[config.mk]
export PLATFORM = ihp-sg13g2
export DESIGN_NAME = usb_ep_router_flat
export DESIGN_NICKNAME = d
export VERILOG_FILES = /design/src/rtl/usb_ep_router_if.sv /design/src/rtl/usb_ep_router.sv /design/src/flat_wrapper.sv
export SDC_FILE = /design/constraint.sdc
export NUM_CORES = 1
export LEC_CHECK = 0
export ABC_AREA = 1
export BUFFER_PORTS_ARGS = -buffer_cell sg13g2_buf_2
export CAP_MARGIN = 20
export CORE_MARGIN = 18
export CORE_UTILIZATION = 48
export CTS_CLUSTER_SIZE = 6
export DETAILED_ROUTE_END_ITERATION = 8
export HOLD_SLACK_MARGIN = 0.08
export MAX_ROUTING_LAYER = Metal4
export PLACE_DENSITY = 0.9
export SETUP_SLACK_MARGIN = 0.02
export SYNTH_ARGS = -nofsm -noshare
export SYNTH_HDL_FRONTEND = slang
export SYNTH_SLANG_ARGS = --single-unit
[constraint.sdc]
create_clock -name clk -period 1.2 [get_ports clk]
set_input_delay 0.24 -clock clk [delete_from_list [all_inputs] [get_ports clk]]
set_output_delay 0.24 -clock clk [all_outputs]
set_load 0.02 [all_outputs]
[src/rtl/usb_ep_router_if.sv]
// ============================================================================
// usb_ep_router_if : engine token/handshake and CPU control-port signals
// Revision 1.0
// ============================================================================
`default_nettype none

interface usb_ep_router_if;
  logic        txn_start;
  logic [3:0]  txn_ep;
  logic        txn_dir_in;
  logic        txn_setup;
  logic        txn_end;
  logic        txn_success;
  logic [6:0]  txn_cnt;
  logic        txn_toggle;
  logic [1:0]  txn_handshake;
  logic        txn_in_valid;
  logic [4:0]  cpu_addr;
  logic        cpu_wr_strobe;
  logic [15:0] cpu_wr_data;
  logic        cpu_wr_ready;
  logic [15:0] cpu_rd_data;

  modport master (
    output txn_start, txn_ep, txn_dir_in, txn_setup, txn_end, txn_success, txn_cnt,
    output cpu_addr, cpu_wr_strobe, cpu_wr_data,
    input  txn_toggle, txn_handshake, txn_in_valid, cpu_wr_ready, cpu_rd_data
  );

  modport slave (
    input  txn_start, txn_ep, txn_dir_in, txn_setup, txn_end, txn_success, txn_cnt,
    input  cpu_addr, cpu_wr_strobe, cpu_wr_data,
    output txn_toggle, txn_handshake, txn_in_valid, cpu_wr_ready, cpu_rd_data
  );
endinterface

`default_nettype wire

[src/rtl/usb_ep_router.sv]
// ============================================================================
// usb_ep_router : routes transaction engine and CPU control port to endpoints
// Revision 1.0
// ============================================================================
`default_nettype none

module usb_ep_router #(
  parameter int NUM_EP = 4
) (
  input  wire logic                  clk,
  input  wire logic                  rst,
  usb_ep_router_if.slave             bus_if,
  output logic                       ep_dir_in_o,
  output logic                       ep_setup_o,
  output logic [6:0]                 ep_cnt_o,
  output logic [NUM_EP-1:0]          ep_success_o,
  input  wire logic [NUM_EP-1:0]     ep_toggle_i,
  input  wire logic [2*NUM_EP-1:0]   ep_handshake_i,
  input  wire logic [NUM_EP-1:0]     ep_in_data_valid_i,
  output logic [NUM_EP-1:0]          ep_ctrl_dir_in_o,
  output logic [NUM_EP-1:0]          ep_ctrl_wr_strobe_o,
  output logic [15:0]                ep_ctrl_wr_data_o,
  input  wire logic [16*NUM_EP-1:0]  ep_ctrl_rd_data_i
);

  localparam logic       c_ST_IDLE   = 1'b0;
  localparam logic       c_ST_ACTIVE = 1'b1;
  localparam logic [4:0] c_NUM_EP    = 5'(NUM_EP);

  logic        state_q, state_d;
  logic [3:0]  sel_ep_q;
  logic        sel_dir_q, sel_setup_q, sel_valid_q;

  logic        pend_valid_q;
  logic [4:0]  pend_addr_q;
  logic [15:0] pend_data_q;
  logic [NUM_EP-1:0] wr_stb_q;
  logic [15:0] wr_data_q;
  logic        wr_dir_q;

  logic        w_active, w_route;
  logic [3:0]  w_wr_tgt;
  logic        w_wr_in_range, w_wr_accept, w_wr_defer, w_wr_issue;
  logic [NUM_EP-1:0] w_wr_onehot, w_pend_onehot;

  // ---------------------------------------------------------------- FSM
  always_ff @(posedge clk) begin
    if (rst) begin
      state_q     <= c_ST_IDLE;
      sel_ep_q    <= 4'd0;
      sel_dir_q   <= 1'b0;
      sel_setup_q <= 1'b0;
      sel_valid_q <= 1'b0;
    end else begin
      state_q <= state_d;
      if (bus_if.txn_start) begin
        sel_ep_q    <= bus_if.txn_ep;
        sel_dir_q   <= bus_if.txn_dir_in;
        sel_setup_q <= bus_if.txn_setup;
        sel_valid_q <= ({1'b0, bus_if.txn_ep} < c_NUM_EP);
      end
    end
  end

  // A restart in ACTIVE wins over a coincident end: the new token is live.
  always_comb begin
    state_d = state_q;
    case (state_q)
      c_ST_IDLE:   if (bus_if.txn_start) state_d = c_ST_ACTIVE;
      c_ST_ACTIVE: begin
        if (bus_if.txn_start)    state_d = c_ST_ACTIVE;
        else if (bus_if.txn_end) state_d = c_ST_IDLE;
      end
      default:     state_d = c_ST_IDLE;
    endcase
  end

  assign w_active = (state_q == c_ST_ACTIVE);
  assign w_route  = w_active & sel_valid_q;

  always_comb begin
    bus_if.txn_toggle    = 1'b0;
    bus_if.txn_handshake = 2'b01;
    bus_if.txn_in_valid  = 1'b0;
    ep_success_o         = '0;
    ep_dir_in_o          = w_active & sel_dir_q;
    ep_setup_o           = w_active & sel_setup_q;
    for (int i = 0; i < NUM_EP; i++) begin
      if (w_route && (sel_ep_q == 4'(i))) begin
        bus_if.txn_toggle    = ep_toggle_i[i];
        bus_if.txn_handshake = ep_handshake_i[2*i +: 2];
        bus_if.txn_in_valid  = ep_in_data_valid_i[i];
        ep_success_o[i]      = bus_if.txn_end & bus_if.txn_success;
      end
    end
  end

  assign ep_cnt_o = bus_if.txn_cnt;

  // ---------------------------------------------------------------- CPU path
  assign w_wr_tgt      = bus_if.cpu_addr[4:1];
  assign w_wr_in_range = ({1'b0, w_wr_tgt} < c_NUM_EP);
  assign w_wr_accept   = bus_if.cpu_wr_strobe & bus_if.cpu_wr_ready;
  // Hold back writes aimed at the endpoint that is mid-transaction.
  assign w_wr_defer    = w_wr_accept & w_wr_in_range & w_route &
                         (w_wr_tgt == sel_ep_q) & ~bus_if.txn_end;
  assign w_wr_issue    = w_wr_accept & w_wr_in_range & ~w_wr_defer;

  generate
    for (genvar gi = 0; gi < NUM_EP; gi++) begin : g_ep
      assign w_wr_onehot[gi]      = (w_wr_tgt == 4'(gi));
      assign w_pend_onehot[gi]    = (pend_addr_q[4:1] == 4'(gi));
      assign ep_ctrl_dir_in_o[gi] = wr_stb_q[gi] ? wr_dir_q : bus_if.cpu_addr[0];
    end
  endgenerate

  always_ff @(posedge clk) begin
    if (rst) begin
      pend_valid_q <= 1'b0;
      pend_addr_q  <= 5'd0;
      pend_data_q  <= 16'd0;
      wr_stb_q     <= '0;
      wr_data_q    <= 16'd0;
      wr_dir_q     <= 1'b0;
    end else begin
      wr_stb_q <= '0;
      if (pend_valid_q && bus_if.txn_end) begin
        wr_stb_q     <= w_pend_onehot;
        wr_data_q    <= pend_data_q;
        wr_dir_q     <= pend_addr_q[0];
        pend_valid_q <= 1'b0;
      end else if (w_wr_issue) begin
        wr_stb_q  <= w_wr_onehot;
        wr_data_q <= bus_if.cpu_wr_data;
        wr_dir_q  <= bus_if.cpu_addr[0];
      end
      if (w_wr_defer) begin
        pend_valid_q <= 1'b1;
        pend_addr_q  <= bus_if.cpu_addr;
        pend_data_q  <= bus_if.cpu_wr_data;
      end
    end
  end

  assign bus_if.cpu_wr_ready = ~pend_valid_q;
  assign ep_ctrl_wr_strobe_o = wr_stb_q;
  assign ep_ctrl_wr_data_o   = wr_data_q;

  always_comb begin
    bus_if.cpu_rd_data = 16'd0;
    for (int i = 0; i < NUM_EP; i++) begin
      if (w_wr_tgt == 4'(i)) bus_if.cpu_rd_data = ep_ctrl_rd_data_i[16*i +: 16];
    end
  end

endmodule

`default_nettype wire

[src/flat_wrapper.sv]
// flat-port wrapper written by rule: the top's interface ports become plain ports
module usb_ep_router_flat 
#(
  parameter int NUM_EP = 4
)
  (clk, rst, ep_dir_in_o, ep_setup_o, ep_cnt_o, ep_success_o, ep_toggle_i, ep_handshake_i, ep_in_data_valid_i, ep_ctrl_dir_in_o, ep_ctrl_wr_strobe_o, ep_ctrl_wr_data_o, ep_ctrl_rd_data_i, bus_if_txn_start, bus_if_txn_ep, bus_if_txn_dir_in, bus_if_txn_setup, bus_if_txn_end, bus_if_txn_success, bus_if_txn_cnt, bus_if_cpu_addr, bus_if_cpu_wr_strobe, bus_if_cpu_wr_data, bus_if_txn_toggle, bus_if_txn_handshake, bus_if_txn_in_valid, bus_if_cpu_wr_ready, bus_if_cpu_rd_data);
  usb_ep_router_if bus_if_i ();
  input  wire logic clk;
  input  wire logic rst;
  output logic ep_dir_in_o;
  output logic ep_setup_o;
  output logic [6:0] ep_cnt_o;
  output logic [NUM_EP-1:0] ep_success_o;
  input  wire logic [NUM_EP-1:0] ep_toggle_i;
  input  wire logic [2*NUM_EP-1:0] ep_handshake_i;
  input  wire logic [NUM_EP-1:0] ep_in_data_valid_i;
  output logic [NUM_EP-1:0] ep_ctrl_dir_in_o;
  output logic [NUM_EP-1:0] ep_ctrl_wr_strobe_o;
  output logic [15:0] ep_ctrl_wr_data_o;
  input  wire logic [16*NUM_EP-1:0] ep_ctrl_rd_data_i;
  input wire logic [$bits(bus_if_i.txn_start)-1:0] bus_if_txn_start;
  input wire logic [$bits(bus_if_i.txn_ep)-1:0] bus_if_txn_ep;
  input wire logic [$bits(bus_if_i.txn_dir_in)-1:0] bus_if_txn_dir_in;
  input wire logic [$bits(bus_if_i.txn_setup)-1:0] bus_if_txn_setup;
  input wire logic [$bits(bus_if_i.txn_end)-1:0] bus_if_txn_end;
  input wire logic [$bits(bus_if_i.txn_success)-1:0] bus_if_txn_success;
  input wire logic [$bits(bus_if_i.txn_cnt)-1:0] bus_if_txn_cnt;
  input wire logic [$bits(bus_if_i.cpu_addr)-1:0] bus_if_cpu_addr;
  input wire logic [$bits(bus_if_i.cpu_wr_strobe)-1:0] bus_if_cpu_wr_strobe;
  input wire logic [$bits(bus_if_i.cpu_wr_data)-1:0] bus_if_cpu_wr_data;
  output wire logic [$bits(bus_if_i.txn_toggle)-1:0] bus_if_txn_toggle;
  output wire logic [$bits(bus_if_i.txn_handshake)-1:0] bus_if_txn_handshake;
  output wire logic [$bits(bus_if_i.txn_in_valid)-1:0] bus_if_txn_in_valid;
  output wire logic [$bits(bus_if_i.cpu_wr_ready)-1:0] bus_if_cpu_wr_ready;
  output wire logic [$bits(bus_if_i.cpu_rd_data)-1:0] bus_if_cpu_rd_data;
  assign bus_if_i.txn_start = bus_if_txn_start;
  assign bus_if_i.txn_ep = bus_if_txn_ep;
  assign bus_if_i.txn_dir_in = bus_if_txn_dir_in;
  assign bus_if_i.txn_setup = bus_if_txn_setup;
  assign bus_if_i.txn_end = bus_if_txn_end;
  assign bus_if_i.txn_success = bus_if_txn_success;
  assign bus_if_i.txn_cnt = bus_if_txn_cnt;
  assign bus_if_i.cpu_addr = bus_if_cpu_addr;
  assign bus_if_i.cpu_wr_strobe = bus_if_cpu_wr_strobe;
  assign bus_if_i.cpu_wr_data = bus_if_cpu_wr_data;
  assign bus_if_txn_toggle = bus_if_i.txn_toggle;
  assign bus_if_txn_handshake = bus_if_i.txn_handshake;
  assign bus_if_txn_in_valid = bus_if_i.txn_in_valid;
  assign bus_if_cpu_wr_ready = bus_if_i.cpu_wr_ready;
  assign bus_if_cpu_rd_data = bus_if_i.cpu_rd_data;
  usb_ep_router #(.NUM_EP(NUM_EP)) u_core (.clk(clk), .rst(rst), .bus_if(bus_if_i), .ep_dir_in_o(ep_dir_in_o), .ep_setup_o(ep_setup_o), .ep_cnt_o(ep_cnt_o), .ep_success_o(ep_success_o), .ep_toggle_i(ep_toggle_i), .ep_handshake_i(ep_handshake_i), .ep_in_data_valid_i(ep_in_data_valid_i), .ep_ctrl_dir_in_o(ep_ctrl_dir_in_o), .ep_ctrl_wr_strobe_o(ep_ctrl_wr_strobe_o), .ep_ctrl_wr_data_o(ep_ctrl_wr_data_o), .ep_ctrl_rd_data_i(ep_ctrl_rd_data_i));
endmodule
==> results.yml, run 1 <==
grt:
  grt_pass1_vias: 3716
  grt_first_pass_wirelength_um: 25130
  grt_util_all_layers_pct: 14.55
  grt_overflow: 0
  grt_max_degree: 9
  antenna_found_initial: 0
setup_path:
  cp.required_ns: 0.96
  cp_slowest_cell: "dfrbpq_2"
  crit_start: "u_core.state_q"
  critical-path-max-stage-delay_ns: 0.20
  r2r_cells: 9
  crit_family: "simple AND/OR/NAND/NOR gates"
  crit_buf_inv: 3
  rr_startpoint: "u_core.sel_ep_q[2]"
  arrival_ns: 1.12
  end_kind: "output pin"
  rrSetupSlack_ns: -0.01
  crit_type: "register to output pin"
  cp-start-kind: "register"
  crit_path_end: "bus_if_txn_handshake[0]"
  critPathMaxFanout: 4
  crit_chain: "buf_2, nand3_1, nor2_2, inv_2, nor2_2, nor4_1, buf_2"
  path_depth: 7
  r2r-end: "u_core.ep_ctrl_wr_data_o[3]"
timing:
  slew_viol_final: 0
  drv_fanout: 0
  tightest_slew_ns: 0.2088
  slew_headroom_pct: 91.67
  fin_crit_sh_pct: 113.6
  rsz0062_at_grt: "true"
  tns_ns: -1.096
  worst_slack_ns: -0.1631
  setup_viol: 17
  finalClockSkew_ns: 0.006813
  fmax_mhz: 733.6
  final_hold_viol_count: 0
  fin_crit_ns: 1.363
  worst_hold_slack_ns: 0.1718
clock_tree:
  cts.clk_slew.worst_paths_ns: 0.05
  cts_tree: "done"
  clk_path_buf_depth: 2
  cts_buffers: 9
  cts.sinks: 51
  root_buffer: "buf_4"
  postCtsHoldBufs: 0
  cts_max_level: 3
  clock_latency_ns: 0.23
detailed_routing:
  drc_errors: 0
  routed_via_density: 5.604
  vias: 3917
  routed_wl_um: 17430
  dr.pass1.iters: 5
  first_iter_violations: 291
  wl_per_cell_um: 24.93
  ant_nets: 0
power_and_ir_drop:
  powerDensity_mw_per_mm2: 412.5
  leakage_nw: 246.1
  switching_share_pct: 18.43
  internal-power_mw: 2.875
  power_frac_comb_pct: 14.1
  ir_drop_v: 0.004427
  seq_power_share_pct: 67.1
  switchingPower_mw: 0.6495
  p_clk_share_pct: 18.8
  report.power.total_mw: 3.525
synthesis:
  yosysTopAreaCellShare_pct: 44.43
  synthFlopType: "dfrbpq_1"
  synth_seq_cells: 51
  synth.avg_cell_area_um2: 13.20
  synth.area.top_cells: "dfrbpq_1 (44%), nand2_1 (9.6%), a22oi_1 (6.9%)"
  yosysMostFrequentCell: "nand2_1"
  syn-cell-area_mm2: 0.005625
  synth.distinct_cells: 24
  synth_warnings: 1
  seq_area_frac_synth_pct: 44.43
  synth_top_area_cell: "dfrbpq_1"
  syn_inst: 426
  synthTopCellsByCount: "nand2_1 (74), dfrbpq_1 (51), inv_1 (44), nor2_1 (44), a22oi_1 (36)"
die:
  die-area_mm2: 0.02081
  start_util_pct: 49.21
  die_w_um: 144.3
  io_pins: 178
  row_count: 28
  core_area_mm2: 0.01143
  taps: 0
  die_y_um: 144.3
final_layout:
  fin_util_pct: 74.75
  final_cells: 699
  nets: 816
  design_area_mm2: 0.008544
  syn_to_final_growth_pct: 51.90
  n_antenna_cell: 0
  drive_gt1_share_pct: 36.48
placement:
  place_congestion: 0.7252
  place_area_mm2: 0.007744
  dp_hpwl_um: 12930
  place_inst: 660
  port_buffers: 163
  place_ws_ns: -0.09374
flow_run:
  cap_violations: 0
outcome:
  status: "finished, violations left"
  violations: "negative setup slack"
min_path:
  hold_path_class: "primary input to register"
  hold_path_startpoint: "bus_if_txn_setup"
==> power groups by stage <==
stage	logic [mW]	clock network (mW)	registers [mW]
finish	0.497	0.663	2.36
global route	0.536	0.752	2.36
detailed placement	0.419	0	2.39
global placement	0.406	0	2.39
CTS	0.447	0.679	2.36
floorplan	0.180	0	2.40
==> flip-flops by register name, summed over array words and instances (netlist names) <==
name,count
u_core.ep_ctrl_wr_strobe_o,4
u_core.sel_valid_q,1
u_core.pend_addr_q,5
u_core.sel_dir_q,1
u_core.ep_ctrl_wr_data_o,16
u_core.pend_data_q,16
u_core.sel_ep_q,4
u_core.wr_dir_q,1
u_core.state_q,1
u_core.pend_valid_q,1
u_core.sel_setup_q,1
==> area by class of cell <==
class                      instances  area [µm²]
clock buffer                       9       130.6
tie                               51       370.1
multi-input combinational        300        2807
timing repair buffer             238        2424
inverter                          45       277.6
clock inverter                     5       27.22
fill                             511        2887
sequential                        51        2508
==> cells in the final DEF (no fill, tap or decap), drive strengths merged <==
| cell | count |
|---|---|
| buf | 247 |
| nand2 | 76 |
| tiehi | 51 |
| dfrbpq | 51 |
| inv | 50 |
| nor2 | 45 |
| a22oi | 36 |
| nor2b | 35 |
| a21oi | 30 |
| nor3 | 27 |
| nand3 | 23 |
| o21ai | 11 |
| nor4 | 7 |
| nand2b | 5 |
| and3 | 2 |
| nand4 | 1 |
| xnor2 | 1 |
| and2 | 1 |
==> worst min-delay path by stage <==
stage	cells after the start	slack, ns	endpoint
after floorplan	1	0.28	u_core.pend_addr_q[3]
after global placement	1	0.29	u_core.pend_addr_q[3]
after detailed placement	1	0.29	u_core.pend_addr_q[3]
after CTS	3	0.16	u_core.sel_setup_q
after global routing	3	0.16	u_core.sel_ep_q[1]
final	3	0.17	u_core.sel_setup_q
==> worst reg2reg max path, stage delays in order, from the launching register on <==
cell      delay [ns]
dfrbpq_2        0.19
buf_1           0.09
nor3_2          0.10
nand2_1         0.08
o21ai_1         0.13
buf_4           0.16
nand2_2         0.09
buf_8           0.10
nand2_1         0.04
nor2b_2         0.10
==> logic make-up (layout without fill, tap and decap cells) <==
family,after synthesis,after routing,share of synthesized area (%)
AND/OR/NAND/NOR,222,222,33.27
XOR/XNOR,1,1,0.2581
AO/OA/AOI/OAI,77,77,13.56
flip-flops,51,51,44.43
other,1,51,0.1291
buffers and inverters,74,297,8.357
==> metal layers <==
metal   track usage [%]  wire [µm]  share of wire, %  vias up
Metal5                -          0                 0        -
Metal2            30.01       9940                57     1759
Metal4           0.6375       1339               7.7        0
Metal3            13.39       6146                35      218
Metal1                -          -                 -     1940
==> timing repair <==
| action | CTS | global route |
|---|---|---|
| gates cloned | 0 | 0 |
| setup buffers | 14 | 14 |
| endpoints found under the hold margin | 0 | 0 |
| gates resized for setup | 40 | 43 |
| pin swaps | 22 | 38 |
| endpoints found under the setup margin | 24 | 62 |
Power figures use the tool's default switching activity.
==> inputs of run 2 (changes only) <==
CORE_UTILIZATION = 43   (was 48)
PLACE_DENSITY = 0.85   (was 0.9)
clock period = 1.17 ns   (was 1.2 ns; I/O delays follow)
==> results.yml, run 2 (synthesis results as in run 1) <==
timing:
  fin_crit_sh_pct: 112.7
  final_hold_viol_count: 0
  slew_headroom_pct: 90.47
  drv_fanout: 0
  worst_slack_ns: -0.1483
  rsz0062_at_grt: "true"
  worst_hold_slack_ns: 0.1693
  fmax_mhz: 758.6
  finalClockSkew_ns: 0.003473
  tns_ns: -0.8786
  tightest_slew_ns: 0.2390
  fin_crit_ns: 1.318
  setup_viol: 8
  slew_viol_final: 0
setup_path:
  cp.required_ns: 0.94
  critPathMaxFanout: 4
  crit_chain: "inv_1, nor3_2, nor2b_2, inv_2, nor2_1, nor4_2, buf_2"
  rrSetupSlack_ns: 0.01
  cp-start-kind: "register"
  r2r_cells: 9
  rr_startpoint: "u_core.sel_valid_q"
  arrival_ns: 1.08
  crit_type: "register to output pin"
  crit_family: "simple AND/OR/NAND/NOR gates"
  critical-path-max-stage-delay_ns: 0.19
  end_kind: "output pin"
  r2r-end: "u_core.pend_data_q[13]"
  cp_slowest_cell: "dfrbpq_1"
  crit_buf_inv: 3
detailed_routing:
  routed_wl_um: 16320
  dr.pass1.iters: 4
  routed_via_density: 5.424
  first_iter_violations: 193
  wl_per_cell_um: 23.75
  vias: 3726
  drc_errors: 0
  ant_nets: 0
clock_tree:
  cts.sinks: 51
  cts_buffers: 9
  cts.clk_slew.worst_paths_ns: 0.05
  clk_path_buf_depth: 2
  clock_latency_ns: 0.23
  cts_max_level: 3
  cts_tree: "done"
  root_buffer: "buf_4"
die:
  die-area_mm2: 0.02261
  core_area_mm2: 0.01290
  die_y_um: 150.4
  start_util_pct: 43.60
  die_w_um: 150.4
  io_pins: 178
  taps: 0
  row_count: 30
power_and_ir_drop:
  leakage_nw: 334.8
  powerDensity_mw_per_mm2: 426.8
  ir_drop_v: 0.005930
  report.power.total_mw: 3.616
grt:
  grt_max_degree: 9
  grt_pass1_vias: 3747
  grt_first_pass_wirelength_um: 23410
  grt_overflow: 0
  antenna_found_initial: 0
  grt_util_all_layers_pct: 12.61
flow_run:
  cap_violations: 0
final_layout:
  final_cell_mix: "buf_2 (177), nand2_1 (69), tiehi (51)"
  drive_gt1_share_pct: 38.86
  layout_commonest_cell: "buf_2"
  nets: 804
  fin_util_pct: 65.67
  syn_to_final_growth_pct: 50.61
  n_antenna_cell: 0
placement:
  port_buffers: 163
  place_congestion: 0.7484
  dp_hpwl_um: 13070
  place_ws_ns: -0.06229
min_path:
  hold_path_startpoint: "bus_if_txn_start"
  holdPathEnd: "u_core.sel_ep_q[3]"
  worst_hold_path.num_cells: 2
  hold_path_class: "primary input to register"
outcome:
  status: "finished, violations left"
  violations: "negative setup slack"
-- run 2: area by class of cell --
type | instances | area [µm²]
fill | 671 | 4429
clock buffer | 9 | 130.6
inverter | 45 | 283.0
multi-input combinational | 300 | 2841
timing repair buffer | 226 | 2313
tie | 51 | 370.1
clock inverter | 5 | 27.22
sequential | 51 | 2506
-- run 2: worst max path at each step --
stage                  startpoint                             to  slack [ns]  cells after the start
2_1_floorplan  bus_if_cpu_addr[1]         bus_if_cpu_rd_data[12]        0.02                      5
3_3_place_gp   bus_if_cpu_addr[1]  u_core.ep_ctrl_wr_strobe_o[3]       -0.01                      9
3_5_place_dp   bus_if_cpu_addr[1]         bus_if_cpu_rd_data[13]       -0.06                      7
4_1_cts        u_core.sel_valid_q        bus_if_txn_handshake[0]       -0.14                      7
5_1_grt            u_core.state_q            bus_if_txn_in_valid       -0.22                      6
6_report       u_core.sel_valid_q        bus_if_txn_handshake[0]       -0.15                      7
-- run 2: timing repair --
action                     CTS  global route
pin swaps                   15            27
gates resized for setup     34            48
setup endpoints to repair   24            66
setup buffers                7            10
hold buffers                 0             0
-- run 2: metrics by stage --
stage               area (µm²)  instances
CTS                       8116        678
global placement          7773        657
floorplan                 5988        476
finish                    8471        687
detailed placement        7773        657
global route              8471        687
-- run 2: where the power goes --
part	switching (mW)	internal [mW]	total [mW]
sequential	0.0181	2.41	2.42
clock	0.390	0.297	0.687
combinational	0.260	0.245	0.504
-- run 2: metal layers --
layer	wire length (µm)	global-route usage, %	vias to the layer above
Metal1	-	-	1910
Metal2	9484	24.31	1674
Metal3	5832	12.77	142
Metal4	1002	0.7203	0
Metal5	0	-	-
==> inputs of run 3 (changes only) <==
CORE_UTILIZATION = 48   (was 43)
HOLD_SLACK_MARGIN = 0.02   (was 0.08)
PLACE_DENSITY = 0.9   (was 0.85)
clock period = 1.4 ns   (was 1.17 ns; I/O delays follow)
==> results.yml, run 3 (synthesis results as in run 1) <==
grt:
  grt_pass1_vias: 3584
  grt_overflow: 0
  grt_use_metal2_pct: 28.01
  grt_first_pass_wirelength_um: 23640
  grt_util_metal4_pct: 0.5496
  gr-usage-metal3_pct: 12.99
  busiest_layer: "Metal2"
  grt_util_all_layers_pct: 13.77
  grt_max_degree: 9
  antenna_found_initial: 0
setup_path:
  crit_type: "register to output pin"
  cp-start-kind: "register"
  crit_start: "u_core.state_q"
  crit_chain: "inv_4, nor3_2, nor2b_2, buf_2, a22oi_1, nand2_1, buf_2"
  critPathMaxFanout: 3
  cp.required_ns: 1.12
  rrSetupSlack_ns: 0.10
  end_kind: "output pin"
  r2r_cells: 10
  cp_common_cell: "buf_2"
  arrival_ns: 1.11
  cp_slowest_cell: "dfrbpq_2"
  rr_startpoint: "u_core.sel_ep_q[3]"
  crit_path_end: "bus_if_txn_handshake[1]"
  critical-path-max-stage-delay_ns: 0.23
  r2r-end: "u_core.ep_ctrl_wr_data_o[2]"
final_layout:
  syn_to_final_growth_pct: 41.55
  drive_gt1_share_pct: 32.84
  final_cell_mix: "buf_2 (174), nand2_1 (74), tiehi (51)"
  n_antenna_cell: 0
  layout_commonest_cell: "buf_2"
  fillCellCount: 577
  fin_util_pct: 69.65
  nets: 793
  multiInputGateArea_mm2: 0.002707
  register_area_mm2: 0.002509
placement:
  place_congestion: 0.7304
  port_buffers: 163
  dp_hpwl_um: 12960
  place_ws_ns: -0.04629
clock_tree:
  root_buffer: "buf_4"
  cts.sinks: 51
  cts_tree: "done"
  cts_max_level: 3
  clock_latency_ns: 0.24
  clk_path_buf_depth: 2
  cts.clk_slew.worst_paths_ns: 0.05
  cts_buffers: 9
timing:
  drv_fanout: 0
  tightest_slew_ns: 0.2590
  fin_crit_sh_pct: 99.49
  fmax_mhz: 717.9
  worst_slack_ns: 0.007114
  slew_headroom_pct: 89.67
  finalClockSkew_ns: 0.007015
  slew_viol_final: 0
  setup_viol: 0
  worst_hold_slack_ns: 0.2042
  final_hold_viol_count: 0
  fin_crit_ns: 1.393
  rsz0062_at_grt: "true"
die:
  die-area_mm2: 0.02081
  row_count: 28
  start_util_pct: 49.21
  core_area_mm2: 0.01143
  die_w_um: 144.3
  io_pins: 178
  die_y_um: 144.3
  taps: 0
detailed_routing:
  first_iter_violations: 267
  routed_wl_um: 15910
  drc_errors: 0
  ant_nets: 0
  vias: 3719
  wl_per_cell_um: 23.54
  dr.pass1.iters: 5
  routed_via_density: 5.501
min_path:
  hold_path_startpoint: "bus_if_txn_dir_in"
  hold_path_class: "primary input to register"
power_and_ir_drop:
  leakage_nw: 263.4
  internal-power_mw: 2.433
  seq_power_share_pct: 68.2
  ir_drop_v: 0.005884
  switchingPower_mw: 0.5409
  p_clk_share_pct: 19.1
  switching_share_pct: 18.19
  powerDensity_mw_per_mm2: 373.5
  power_frac_comb_pct: 12.7
flow_run:
  cap_violations: 0
outcome:
  status: "complete, no violations"
[run 3: layout make-up]
type | instances | area share (%)
Multi-Input combinational cell | 300 | 34.00
Sequential cell | 51 | 31.52
Timing Repair Buffer | 215 | 24.41
Tie cell | 51 | 4.649
Inverter | 45 | 3.441
Clock buffer | 9 | 1.641
Clock inverter | 5 | 0.3418
[run 3: through the flow]
stage                     TNS, ns  total power, mW  cells  area (µm²)
after floorplan                 0            2.216    476        5988
after global placement          0            2.393    650        7579
after detailed placement  -0.2426            2.405    651        7586
after CTS                       0            2.963    668        7793
after global routing      -0.3099            3.076    676        7962
final                           0            2.974    676        7962
[run 3: power by group through the flow]
stage                     Sequential, mW  Clock, mW  Combinational (mW)
final                               2.03      0.569               0.376
after global routing                2.03      0.637               0.412
after CTS                           2.02      0.580               0.358
after detailed placement            2.05          0               0.353
after global placement              2.05          0               0.342
after floorplan                     2.06          0               0.154
[run 3: how the worst min path moves through the flow]
stage / end / slack (ns) / cells after the start
after floorplan: u_core.pend_addr_q[3] / 0.28 / 1
after global placement: u_core.pend_addr_q[3] / 0.29 / 1
after detailed placement: u_core.pend_data_q[14] / 0.30 / 2
after CTS: u_core.sel_dir_q / 0.19 / 3
after global routing: u_core.sel_ep_q[1] / 0.18 / 3
final: u_core.sel_dir_q / 0.20 / 3
[run 3: worst max-delay path: cells and delay by family (launching register included)]
kind                   cells  cell delay [ns]
AO/OA/AOI/OAI              1             0.07
AND/OR/NAND/NOR            3             0.33
buffers and inverters      3             0.25
flip-flops                 1             0.23
[run 3: layer usage]
metal / routed length, µm / up-vias
Metal4: 946 / 0
Metal5: 0 / -
Metal1: - / 1892
Metal2: 9302 / 1658
Metal3: 5664 / 169
[run 3: repair_timing]
action                     CTS  global route
hold buffers                 0             0
setup endpoints to repair   14            30
gates resized for setup      9            32
setup buffers                3             8
pin swaps                    0            11
